## src/rtl/robertson_pkg.sv

```systemverilog
// -----------------------------------------------------------------------------
// robertson_pkg
// Shared types and helpers for the Robertson signed multiplier.
//   DW_DEFAULT    default operand width (product is 2*DW_DEFAULT)
//   CNTW_DEFAULT  default width of the iteration-counter value port
//   state_t       controller states IDLE -> ITER -> DONE
//   step_t        per-iteration arithmetic operation on the partial product
//   step_sel()    picks the operation from the current multiplier LSB and
//                 whether this is the final (sign-bit) iteration
// -----------------------------------------------------------------------------
package robertson_pkg;

  localparam int DW_DEFAULT   = 8;
  localparam int CNTW_DEFAULT = 8;

  typedef enum logic [1:0] {
    IDLE,
    ITER,
    DONE
  } state_t;

  typedef enum logic [1:0] {
    STEP_NOP,
    STEP_ADD,
    STEP_SUB
  } step_t;

  // The multiplier's sign bit carries weight -2^(DW-1), so its partial
  // product is subtracted instead of added on the last iteration.
  function automatic step_t step_sel(input logic q_lsb, input logic last);
    if (!q_lsb) return STEP_NOP;
    return last ? STEP_SUB : STEP_ADD;
  endfunction

endpackage

```

## src/rtl/robertson_datapath.sv

```systemverilog
// -----------------------------------------------------------------------------
// robertson_datapath
// A/Q/M register file plus the (DW+1)-bit add/sub and arithmetic right shift
// of one Robertson iteration.
// Ports:
//   clk     in   1     clock, all registers on posedge
//   reset   in   1     synchronous, active-low
//   load    in   1     A<=0, Q<=mplier, M<=mcand
//   step    in   1     perform one add/sub-and-shift iteration
//   op      in   step_t  operation for this iteration (NOP/ADD/SUB)
//   mcand   in   DW    multiplicand to load into M
//   mplier  in   DW    multiplier to load into Q
//   a       out  DW    upper half of the partial product
//   q       out  DW    lower half of the partial product / remaining multiplier
// -----------------------------------------------------------------------------
module robertson_datapath
  import robertson_pkg::*;
#(
  parameter int DW = DW_DEFAULT
) (
  input  logic          clk,
  input  logic          reset,
  input  logic          load,
  input  logic          step,
  input  step_t         op,
  input  logic [DW-1:0] mcand,
  input  logic [DW-1:0] mplier,
  output logic [DW-1:0] a,
  output logic [DW-1:0] q
);

  logic [DW-1:0] m;
  logic [DW:0]   a_ext;
  logic [DW:0]   m_ext;
  logic [DW:0]   sum;

  // One extra bit keeps the true sign of A +/- M, so the arithmetic shift
  // never loses it (needed for -2^(DW-1) * -2^(DW-1)).
  always_comb begin
    // NOTE: every variable assigned in always_comb gets a default first so no
    // path through the case statement leaves it unassigned (which would infer a latch).
    a_ext = {a[DW-1], a};
    m_ext = {m[DW-1], m};
    sum   = a_ext;
    case (op)
      STEP_ADD: sum = a_ext + m_ext;
      STEP_SUB: sum = a_ext - m_ext;
      default:  sum = a_ext;
    endcase
  end

  always_ff @(posedge clk) begin
    // NOTE: registers use non-blocking assignments so every flop samples the
    // pre-edge values, independent of statement order.
    // NOTE: A/Q/M are ordinary flops, not a memory, so they are reset; the
    // product output then reads zero after reset.
    if (!reset) begin
      a <= '0;
      q <= '0;
      m <= '0;
    end else if (load) begin
      a <= '0;
      q <= mplier;
      m <= mcand;
    end else if (step) begin
      // Arithmetic shift right of {sum, q}: sum's MSB becomes A's sign.
      a <= sum[DW:1];
      q <= {sum[0], q[DW-1:1]};
    end
  end

endmodule

```

## src/rtl/robertson_mult_ctrl.sv

```systemverilog
// -----------------------------------------------------------------------------
// robertson_mult_ctrl
// Sequential signed (two's complement) multiplier, Robertson's algorithm.
// FSM, valid/ready handshakes and control of an external down counter that
// supplies the iteration count; the arithmetic lives in robertson_datapath.
// Ports:
//   clk        in   1       clock, all logic on posedge
//   reset      in   1       synchronous, active-low (0 = reset)
//   in_valid   in   1       operand pair valid
//   in_ready   out  1       operands accepted (high only in IDLE)
//   mcand      in   DW      signed multiplicand
//   mplier     in   DW      signed multiplier
//   cnt_reset  out  1       preload external down counter to DW-1
//   cnt_ena    out  1       decrement external down counter
//   cnt_val    in   CNTW    current counter value (0 marks the sign-bit step)
//   out_valid  out  1       product valid, held until accepted
//   out_ready  in   1       sink accepts product
//   product    out  2*DW    signed product, stable while out_valid
// Configuration:
//   ROBERTSON_ZERO_SKIP_EN  when defined, a zero operand skips the iterations
//                           and the product (0) is valid one cycle after accept.
// -----------------------------------------------------------------------------
module robertson_mult_ctrl
  import robertson_pkg::*;
#(
  parameter int DW   = DW_DEFAULT,
  parameter int CNTW = CNTW_DEFAULT
) (
  input  logic            clk,
  input  logic            reset,
  input  logic            in_valid,
  output logic            in_ready,
  input  logic [DW-1:0]   mcand,
  input  logic [DW-1:0]   mplier,
  output logic            cnt_reset,
  output logic            cnt_ena,
  input  logic [CNTW-1:0] cnt_val,
  output logic            out_valid,
  input  logic            out_ready,
  output logic [2*DW-1:0] product
);

  state_t        state;
  logic          accept;
  logic          last;
  logic          skip;
  logic [DW-1:0] mplier_load;
  logic [DW-1:0] a;
  logic [DW-1:0] q;
  step_t         op;

  assign accept = (state == IDLE) && in_valid && in_ready;
  assign last   = (cnt_val == '0);
  assign op     = step_sel(q[0], last);

`ifdef ROBERTSON_ZERO_SKIP_EN
  assign skip = (mcand == '0) || (mplier == '0);
`else
  assign skip = 1'b0;
`endif

  // A skipped operation loads Q with zero so {A,Q} already holds the product.
  assign mplier_load = skip ? '0 : mplier;

  // Outputs are registered alongside the state: each transition sets the
  // output values of the state being entered.
  always_ff @(posedge clk) begin
    if (!reset) begin
      state     <= IDLE;
      in_ready  <= 1'b1;
      cnt_reset <= 1'b1;
      cnt_ena   <= 1'b0;
      out_valid <= 1'b0;
    end else begin
      case (state)
        IDLE: begin
          if (accept) begin
            in_ready  <= 1'b0;
            cnt_reset <= 1'b0;
            if (skip) begin
              state     <= DONE;
              out_valid <= 1'b1;
            end else begin
              state   <= ITER;
              cnt_ena <= 1'b1;
            end
          end
        end
        ITER: begin
          // Counter value 0 is the sign-bit iteration; a larger value than
          // DW-1 simply keeps iterating.
          if (last) begin
            state     <= DONE;
            cnt_ena   <= 1'b0;
            out_valid <= 1'b1;
          end
        end
        DONE: begin
          // in_ready stays low through the handshake cycle; the next
          // operand pair can be taken one cycle later.
          if (out_ready) begin
            state     <= IDLE;
            out_valid <= 1'b0;
            in_ready  <= 1'b1;
            cnt_reset <= 1'b1;
          end
        end
        default: begin
          state     <= IDLE;
          in_ready  <= 1'b1;
          cnt_reset <= 1'b1;
          cnt_ena   <= 1'b0;
          out_valid <= 1'b0;
        end
      endcase
    end
  end

  robertson_datapath #(
    .DW (DW)
  ) u_datapath (
    .clk    (clk),
    .reset  (reset),
    .load   (accept),
    .step   (state == ITER),
    .op     (op),
    .mcand  (mcand),
    .mplier (mplier_load),
    .a      (a),
    .q      (q)
  );

  assign product = {a, q};

endmodule

```

## config.mk

```make
export PLATFORM = asap7
export DESIGN_NAME = robertson_mult_ctrl
export DESIGN_NICKNAME = d
export VERILOG_FILES = /design/src/rtl/robertson_pkg.sv /design/src/rtl/robertson_datapath.sv /design/src/rtl/robertson_mult_ctrl.sv
export SDC_FILE = /design/constraint.sdc
export NUM_CORES = 1
export LEC_CHECK = 0
export BUFFER_PORTS_ARGS = -buffer_cell BUFx3_ASAP7_75t_R
export CAP_MARGIN = 20
export CORE_MARGIN = 3
export CORE_UTILIZATION = 52
export CORNER = WC
export CTS_BUF_LIST = BUFx8_ASAP7_75t_R
export DETAILED_ROUTE_END_ITERATION = 16
export PLACE_DENSITY_LB_ADDON = 0.05
export SKIP_CTS_REPAIR_TIMING = 1
export SYNTH_ARGS = -nofsm -noshare
export SYNTH_HDL_FRONTEND = slang
export SYNTH_SLANG_ARGS = --single-unit
```

## constraint.sdc

```tcl
# times in ps, capacitances in fF
create_clock -name clk -period 740 [get_ports clk]
set_input_delay 148 -clock clk [delete_from_list [all_inputs] [get_ports clk]]
set_output_delay 148 -clock clk [all_outputs]
set_load 3 [all_outputs]
```

; After elaboration in Yosys (flattened, before gate mapping)
; Cells that the tools add are included.
[word_totals]
regBits = 29
inputBits = 28
out_inout_bits = 20
elab_cells = 51
[classes]
add_sub_neg = 2
eq_ne = 7
muxes = 18
n_bitwise = 4
reduce_logical = 12
[op_table]
columns = operator, n
row1 = $pmux 9 s2, 1
row2 = $mux 8, 2
row3 = $reduce_and 3->1, 4
row4 = $mux 2, 5
row5 = $add 8x8->9, 1
row6 = $pmux 1 s3, 3
row7 = $sub 8x8->9, 1
row8 = $logic_not 8->1, 1
row9 = $mux 1, 6
row10 = $ne 2x2->1 const B, 3
row11 = $pmux 2 s3, 1
row12 = $eq 2x1->1 const B, 2
row13 = $eq 2x2->1 const B, 2
row14 = $not 1->1, 4
row15 = $reduce_bool 2->1, 2
row16 = $logic_and 1x1->1, 2
row17 = $logic_not 2->1, 1
row18 = $reduce_and 2->1, 1
row19 = $reduce_or 2->1, 1

; Logic depth before layout (Yosys ltp)
; Gate-level depths: netlist of the first run.
[logic_depth]
depth_word = 7
depth_mapped = 12

; By module
; From an unflattened synthesis of the first run, not the netlist that was laid out.
[unflattened]
hier_cells = 276
area_unflattened_um2 = 33.009
[modules_own_cells]
columns = mod, n_inst, cells_each, area_each_um2, seq_area_each_um2
row1 = robertson_datapath, 1, 243, 29.218, 6.998
row2 = robertson_mult_ctrl, 1, 33, 3.791, 1.458

; Worst setup path before layout of the first run
; OpenSTA, ideal clock, no wires.
[synth_timing]
path_type = input port to flip-flop
from = input cnt_val[5]
to = register u_datapath.a[5]
setup_ps = 28.7
t_arrival_ps = 696.7
setup_slack_ps = 14.7
cell_stages = 11
path_buffers = 0
path_cell_list = OR4x2 -> NOR3x2 -> OR2x2 -> XNOR2x2 -> FAx1 -> MAJx2 -> AO221x1 -> AO31x2 -> XNOR2x1 -> AND5x1 -> AO211x2
[synth_via]
elab_chain_cells = 5
[synth_rtl]
columns = element, line_no
row1 = from (decl), robertson_mult_ctrl.sv:37  ; input logic [CNTW-1:0] cnt_val,
row2 = $logic_not 8->1 *, robertson_mult_ctrl.sv:53  ; assign last = (cnt_val == '0);
row3 = $mux 2 * (2 in a row), robertson_pkg.sv:32  ; return last ? STEP_SUB : STEP_ADD;
row4 = $eq 2x2->1 or $eq 2x1->1 (tied branches), robertson_datapath.sv:45  ; case (op)
row5 = $pmux 9 s2 *, robertson_datapath.sv:45
row6 = to (signal assigned), robertson_datapath.sv:67  ; a <= sum[DW:1];
row7 = to (decl), robertson_datapath.sv:28  ; output logic [DW-1:0] a,
; Mark *: on every way between the ends. The rest lies on a longest branch, timed or not.
; A chain may end at the register's enable or synchronous reset.

; Worst setup path after layout of the first run
; Ends and elaborated chain as after synthesis.

==> reports/qor.csv, run 1 <==
metric,value,unit
mostFrequentLayoutCells,"BUFx3 (47), INVx1 (31), DFFHQNx1 (29), AND3x1 (19), AND2x2 (16)",
worstMarginPinSlew,217,ps
diodes,0,
htree_levels,2,
crit_chain,BUFx3 -> OR4x2 -> NOR3x2 -> OR2x2 -> XNOR2x2 -> FAx1 -> MAJx2 -> AO221x1 -> AO31x2 -> XNOR2x1 -> AND5x1 -> AO211x2,
finalCritPeriodShare,0.866,
totalWireLength,732,um
switchingPower,0.0000403,W
initialDrtViolationCount,43,
power.total,0.000128,W
crit_required,787,ps
regArea,8.46,sq um
ir_worst_vdd,0.000950,V
path_class,primary input to flip-flop,
rows,28,
cap_viol_max_count,0,
nets,327,
slowest_delay,79,ps
worstSetupEndpointType,flip-flop,
wl_per_cell,2.07,um
endpoint,u_datapath.a[5],
drt_pass1_iterations,4,
max_freq,1560,MHz
die-area,197,sq um
syn2layout_area_growth,12.4,%
pin_count,48,
cp.arrival,688,ps
start_util,0.556,
grt.overflow.total,0,
grt_pass1_wl,1.16,mm
cp_max_fo,2,
grt_max_degree,25,
die-width,14.0,um
die_h,14.0,um
switching_share,0.315,
syn_area,33.6,sq um
avgViaCountPerCell,6.93,
rr_endpoint,u_datapath.a[6],
power_density,3390,nW/um^2
rsz0062_at_grt,no,
vias,2445,
fillers,334,
rr_worst_depth,9,
cts_buffer_depth,2,
yosysUniqueCellTypes,43,
min_period,641,ps
ant_nets,0,
r2r_start,u_datapath.q[0],
synth-async-reset-ratio,0,
p_seq_frac,0.344,
hold_viol_final,0,
tns,0,ps
fin_ws,99.0,ps
pre_cts_slack,24.7,ps
setup_viol,0,
drive_gt1_frac,0.475,
clk_latency,66,ps
worstHoldPathType,flip-flop to flip-flop,
cts_tree,built,
grt_pass1_vias,2310,
root_buffer,BUFx8,
max_slew_margin,0.322,
clk_pin_slew_worst_paths,19,ps
clock_sinks,29,
final_common_cell,BUFx3,
report.final.slew_viol_count,0,
synth-seq-area-share,0.252,
synthesis.nets,300,
pwr-share-comb,0.414,
clkPwrFrac,0.242,
synth-seq-cells,29,
avgSynthCellArea,0.124,sq um
drcViolationCount,0,
cpMaxStageDelayCell,OR4x2,
min-delay-start,cnt_reset,
place.port_buffers,47,
grt_usage,0.0457,
ff2ff_setup_slack,166,ps
synth_top_flop_cell,DFFHQNx1,
core_area,60.4,sq um
final.setup_skew,2.51,ps
ys_warn_count,1,
power.internal,0.0000873,W
multi_input_area,20.8,sq um
startpoint_type,primary input,
synth_cells,271,
outcome,"finished, final reports clean",
critPathLaunch,cnt_val[5],
place_congestion,0.535,
hpwl,584,um
numCtsBuffers,5,
cellLeakagePower,484,nW
[area by class of cell]
class	count	area share
clock buffers	5	0.0232
clock inverters	1	0.00154
inverters	32	0.0375
multi-input cells	178	0.552
flip-flops and latches	29	0.224
well taps	56	0.0433
repair buffers	52	0.119
[cells in the mapped netlist, types with 2 or more instances]
master    instances  share of area
OA211x2          13          0.045
AO221x1           2         0.0087
AO32x1           11          0.038
AOI211x1          3          0.016
OR2x2             8          0.021
XNOR2x1           6          0.031
NOR2x1            3         0.0078
XNOR2x2          14          0.067
NAND2x1          12          0.031
OR4x2             2         0.0069
INVx1            31          0.040
OR3x1             9          0.023
DFFHQNx1         29           0.25
AND3x1           19          0.049
OA21x2           11          0.033
OA33x2            2         0.0087
AO21x1           15          0.039
AOI21x1           4          0.014
BUFx6f            6          0.026
BUFx3             3         0.0078
BUFx2            21          0.046
AND2x2           16          0.042
XOR2x2            2         0.0095
OAI21x1           3          0.010
OAI22x1           2         0.0087
OA31x2            3          0.020
AO31x2            2          0.014
MAJx2             3          0.012
OR4x1             2         0.0061
[metal layers]
metal	share of wire	routed length, um	vias up	track usage
M5	0.066	48	2	0.0221
M7	0	0	-	0
M3	0.46	334	123	0.0842
M2	0.36	263	1301	0.0883
M4	0.12	86	48	0.0298
M6	0	0	0	0
M1	-	-	971	-
[stage by stage]
stage                     std cells  utilization  hold WS, ps  instance area [sq um]
after global routing            353        0.625          128                   37.7
after floorplan                 271            -          114                   33.6
after CTS                       353        0.625          122                   37.7
after detailed placement        347        0.609          120                   36.8
final                           353        0.625          122                   37.7
after global placement          347        0.609          119                   36.8
[worst min path at each step]
stage / to / slack (ps) / cells after the start
floorplan: cnt_reset / 114 / 2
global placement: cnt_reset / 119 / 2
detailed placement: cnt_reset / 120 / 2
CTS: cnt_reset / 122 / 2
global route: cnt_reset / 128 / 2
finish: cnt_reset / 122 / 2
[registers in the layout, indices dropped and copies added, names as in the netlist]
register,count
out_valid,1
u_datapath.q,8
u_datapath.m,8
u_datapath.a,8
state,2
cnt_reset,1
cnt_ena,1
[kinds of logic after synthesis]
group | count (synthesis) | synth area share
xor+xnor | 22 | 0.108
flops | 29 | 0.252
fa+ha+maj | 4 | 0.0178
simple gates | 77 | 0.220
compound gates | 75 | 0.275
buf+inv | 64 | 0.128
[power by group through the flow]
stage	logic [W]	registers [W]	clock network, W
finish	0.0000530	0.0000441	0.0000310
global placement	0.0000529	0.0000453	0
global route	0.0000556	0.0000444	0.0000324
CTS	0.0000533	0.0000442	0.0000313
detailed placement	0.0000532	0.0000453	0
floorplan	0.0000482	0.0000439	0
[critical path, delay by kind of cell]
| kind | cells | cell delay, ps |
|---|---|---|
| simple gates | 4 | 201 |
| compound gates | 3 | 113 |
| fa+ha+maj | 2 | 111 |
| xor+xnor | 2 | 91 |
| buf+inv | 1 | 21 |
(Power assumes the default switching activity.)
==> run 2, diff against run 1 <==
MAX_ROUTING_LAYER = M5   (was default)
==> reports/qor.csv, run 2 (synthesis gave the netlist of run 1 again) <==
metric,value,unit
outcome,"finished, final reports clean",
clk_pin_slew_worst_paths,21,ps
ant_nets,0,
pwr-share-comb,0.397,
worstMarginPinSlew,211,ps
start_util,0.556,
cap_viol_max_count,0,
path_class,primary input to flip-flop,
rsz0062_at_grt,no,
vias,2445,
grt.overflow.total,0,
avgViaCountPerCell,6.89,
rows,28,
root_buffer,BUFx8,
finalCritPeriodShare,0.864,
wl_per_cell,2.09,um
cts_tree,built,
critPathLaunch,cnt_val[5],
worstHoldPathType,flip-flop to flip-flop,
final_common_cell,BUFx3,
drive_gt1_frac,0.475,
final.setup_skew,2.26,ps
drt_pass1_iterations,3,
final_cells,355,
syn2layout_area_growth,13.1,%
place_inst,347,
r2r_start,u_datapath.q[0],
ir_worst_vdd,0.000915,V
p_seq_frac,0.331,
clk_latency,66,ps
power.total,0.000133,W
cp.arrival,688,ps
max_slew_margin,0.341,
pin_count,48,
place_congestion,0.587,
fin_area,38.0,sq um
core_area,60.4,sq um
tns,0,ps
setup_viol,0,
power.internal,0.0000912,W
diodes,0,
place.port_buffers,47,
min_period,640,ps
nets,327,
power_density,3510,nW/um^2
cp_max_fo,2,
totalWireLength,742,um
cts_buffer_depth,2,
placed_cell_area,36.8,sq um
hpwl,586,um
clock_sinks,29,
hold_viol_final,0,
max_freq,1560,MHz
final_core_util,0.629,
drcViolationCount,0,
grt_pass1_vias,2307,
cellLeakagePower,488,nW
grt_usage,0.0610,
initialDrtViolationCount,79,
report.final.slew_viol_count,0,
clkPwrFrac,0.272,
startpoint_type,primary input,
grt_pass1_wl,1.18,mm
crit_required,788,ps
mostFrequentLayoutCells,"BUFx3 (47), INVx1 (32), DFFHQNx1 (29), AND3x1 (19), AND2x2 (16)",
htree_levels,2,
switchingPower,0.0000417,W
grt_max_degree,25,
die_h,14.0,um
switching_share,0.313,
numCtsBuffers,5,
worstSetupEndpointType,flip-flop,
min-delay-start,cnt_reset,
die-area,197,sq um
die-width,14.0,um
reg.largest.list,"u_datapath.a: 8 flops, u_datapath.m: 8 flops, u_datapath.q: 8 flops",
==> run 2: cell types whose count changed in the layout (fill, tap and decap cells not counted), sizes merged <==
| cell | previous run | this run |
|---|---|---|
| BUF | 57 | 58 |
| INV | 33 | 34 |
==> run 2: metrics by stage <==
step	hold WS (ps)	setup slack [ps]
final	123	100
after detailed placement	120	24.7
after CTS	122	102
after floorplan	114	14.7
after global placement	119	27.3
after global routing	127	86.2
==> run 2: final cells by class <==
cell class,count,area [sq um]
multi-input cells,178,20.8
repair buffers,52,4.48
inverters,32,1.41
clock buffers,6,1.05
well taps,56,1.63
clock inverters,2,0.117
fillers,355,22.4
flip-flops and latches,29,8.46
==> run 2: final timing paths <==
check | cells after the start | end | slack [ps]
worst max-delay path | 12 | u_datapath.a[5] | 100
worst min-delay path | 2 | cnt_reset | 123
worst max register to register | 9 | u_datapath.a[6] | 165
worst min register to register | 2 | cnt_reset | 123
==> run 2: layer usage <==
metal,up-vias,GRT usage,routed length [um]
M5,0,0.0223,52
M2,1328,0.0936,278
M6,0,-,0
M1,977,-,-
M4,42,0.0286,72
M3,98,0.0857,338
M7,-,-,0
==> run 2: critical path, cell delays in order <==
cell and delay [ps]:
BUFx3 21, OR4x2 79, NOR3x2 24, OR2x2 33, XNOR2x2 56, FAx1 50
MAJx2 61, AO221x1 38, AO31x2 37, XNOR2x1 35, AND5x1 65, AO211x2 37
==> run 2: power groups by stage <==
stage / clock network [W] / registers [W] / logic, W
3_5_place_dp: 0 / 0.0000453 / 0.0000532
2_1_floorplan: 0 / 0.0000439 / 0.0000482
4_1_cts: 0.0000366 / 0.0000441 / 0.0000533
5_1_grt: 0.0000379 / 0.0000444 / 0.0000557
6_report: 0.0000363 / 0.0000441 / 0.0000529
3_3_place_gp: 0 / 0.0000453 / 0.0000529
==> run 3, diff against run 2 <==
PLACE_DENSITY = 0.79   (was default)
PLACE_DENSITY_LB_ADDON = default   (was 0.05)
==> reports/qor.csv, run 3 (synthesis gave the netlist of run 1 again) <==
metric,value,unit
numCtsBuffers,5,
p_seq_frac,0.328,
worstMarginPinSlew,213,ps
rr_endpoint,u_datapath.a[6],
pin_count,48,
avgViaCountPerCell,6.91,
place_congestion,0.602,
hold_end,cnt_reset,
nets,327,
power.total,0.000134,W
min-delay-start,cnt_reset,
setup_viol,0,
mostFrequentLayoutCells,"BUFx3 (47), INVx1 (31), DFFHQNx1 (29), AND3x1 (19), AND2x2 (16)",
place.port_buffers,47,
multi_input_area,20.8,sq um
cts_buffer_depth,2,
report.final.slew_viol_count,0,
min_path_cells,2,
crit_required,787,ps
drt_pass1_iterations,4,
holdWs,119,ps
cts_tree,built,
fillers,347,
clk_latency,67,ps
wl_m3,338,um
worstSetupEndpointType,flip-flop,
wl_m4,78,um
rr_worst_depth,9,
ir_worst_vdd,0.000990,V
cp_max_fo,2,
m2_length,251,um
finalCritPeriodShare,0.868,
core_area,60.4,sq um
diodes,0,
startpoint_type,primary input,
rows,28,
max_slew_margin,0.335,
final_core_util,0.629,
die-width,14.0,um
initialDrtViolationCount,55,
path_class,primary input to flip-flop,
switchingPower,0.0000423,W
reg.largest.list,"u_datapath.a: 8 flops, u_datapath.m: 8 flops, u_datapath.q: 8 flops",
min_period,642,ps
hold_viol_final,0,
die_h,14.0,um
grt_pass1_wl,1.15,mm
clock_sinks,29,
cp.arrival,689,ps
ant_nets,0,
drive_gt1_frac,0.478,
ff2ff_setup_slack,161,ps
rsz0062_at_grt,no,
grt_pass1_vias,2397,
drcViolationCount,0,
max_freq,1560,MHz
grt_usage,0.0589,
pwr-share-comb,0.395,
clk_pin_slew_worst_paths,21,ps
syn2layout_area_growth,13.2,%
clkPwrFrac,0.277,
die-area,197,sq um
outcome,"finished, final reports clean",
root_buffer,BUFx8,
hpwl,579,um
worstHoldPathType,flip-flop to flip-flop,
final.setup_skew,3.67,ps
r2r_start,u_datapath.q[0],
power_density,3530,nW/um^2
start_util,0.556,
switching_share,0.315,
power.internal,0.0000915,W
wl_per_cell,2.02,um
grt.overflow.total,0,
tns,0,ps
final_common_cell,BUFx3,
totalWireLength,718,um
htree_levels,2,
grt_max_degree,25,
regArea,8.46,sq um
cellLeakagePower,489,nW
vias,2454,
cap_viol_max_count,0,
==> run 3: cell types whose count changed in the layout (fill, tap and decap cells not counted) <==
cell,delta
INVx2,+1
INVx3,-1
INVx5,+1
INVx1,-1
==> run 3: worst max path at each step <==
stage,start,endpoint,cells after the start
2_1_floorplan,cnt_val[5],u_datapath.a[5],11
3_3_place_gp,cnt_val[1],u_datapath.a[5],12
3_5_place_dp,cnt_val[5],u_datapath.a[5],12
4_1_cts,cnt_val[5],u_datapath.a[5],12
5_1_grt,cnt_val[1],u_datapath.a[5],12
6_report,cnt_val[5],u_datapath.a[5],12
==> run 3: cell type report <==
cell class              instances  share of cell area
inverters                      32              0.0372
flip-flops and latches         29               0.222
repair buffers                 52               0.118
well taps                      56              0.0429
multi-input cells             178               0.548
clock buffers                   6              0.0276
clock inverters                 2             0.00422
==> run 3: power by group through the flow <==
stage                     clock [W]  combinational, W  sequential (W)
after detailed placement          0         0.0000532       0.0000452
after floorplan                   0         0.0000482       0.0000439
after CTS                 0.0000373         0.0000533       0.0000441
final                     0.0000371         0.0000531       0.0000441
after global placement            0         0.0000527       0.0000452
after global routing      0.0000385         0.0000559       0.0000443
==> run 3: metrics by stage <==
step | cell area [sq um] | instances | worst slack, ps
after detailed placement | 36.8 | 347 | 21.6
after floorplan | 33.6 | 271 | 14.7
after global placement | 36.8 | 347 | 27.1
final | 38.0 | 355 | 98.0
after global routing | 38.0 | 355 | 77.0
after CTS | 38.0 | 355 | 98.3
==> run 3: worst max-delay path: stages <==
cell and delay [ps]:
BUFx3 22, OR4x2 79, NOR3x2 24, OR2x2 33
XNOR2x2 56, FAx1 50, MAJx2 61, AO221x1 38
AO31x2 37, XNOR2x1 36, AND5x1 65, AO211x2 37
==> run 3: routing by layer <==
| layer | track usage | part of all wire | up-vias |
|---|---|---|---|
| M7 | - | 0 | - |
| M6 | - | 0 | 0 |
| M5 | 0.0204 | 0.068 | 0 |
| M4 | 0.0254 | 0.11 | 41 |
| M3 | 0.0878 | 0.47 | 125 |
| M2 | 0.0877 | 0.35 | 1312 |
| M1 | - | - | 976 |
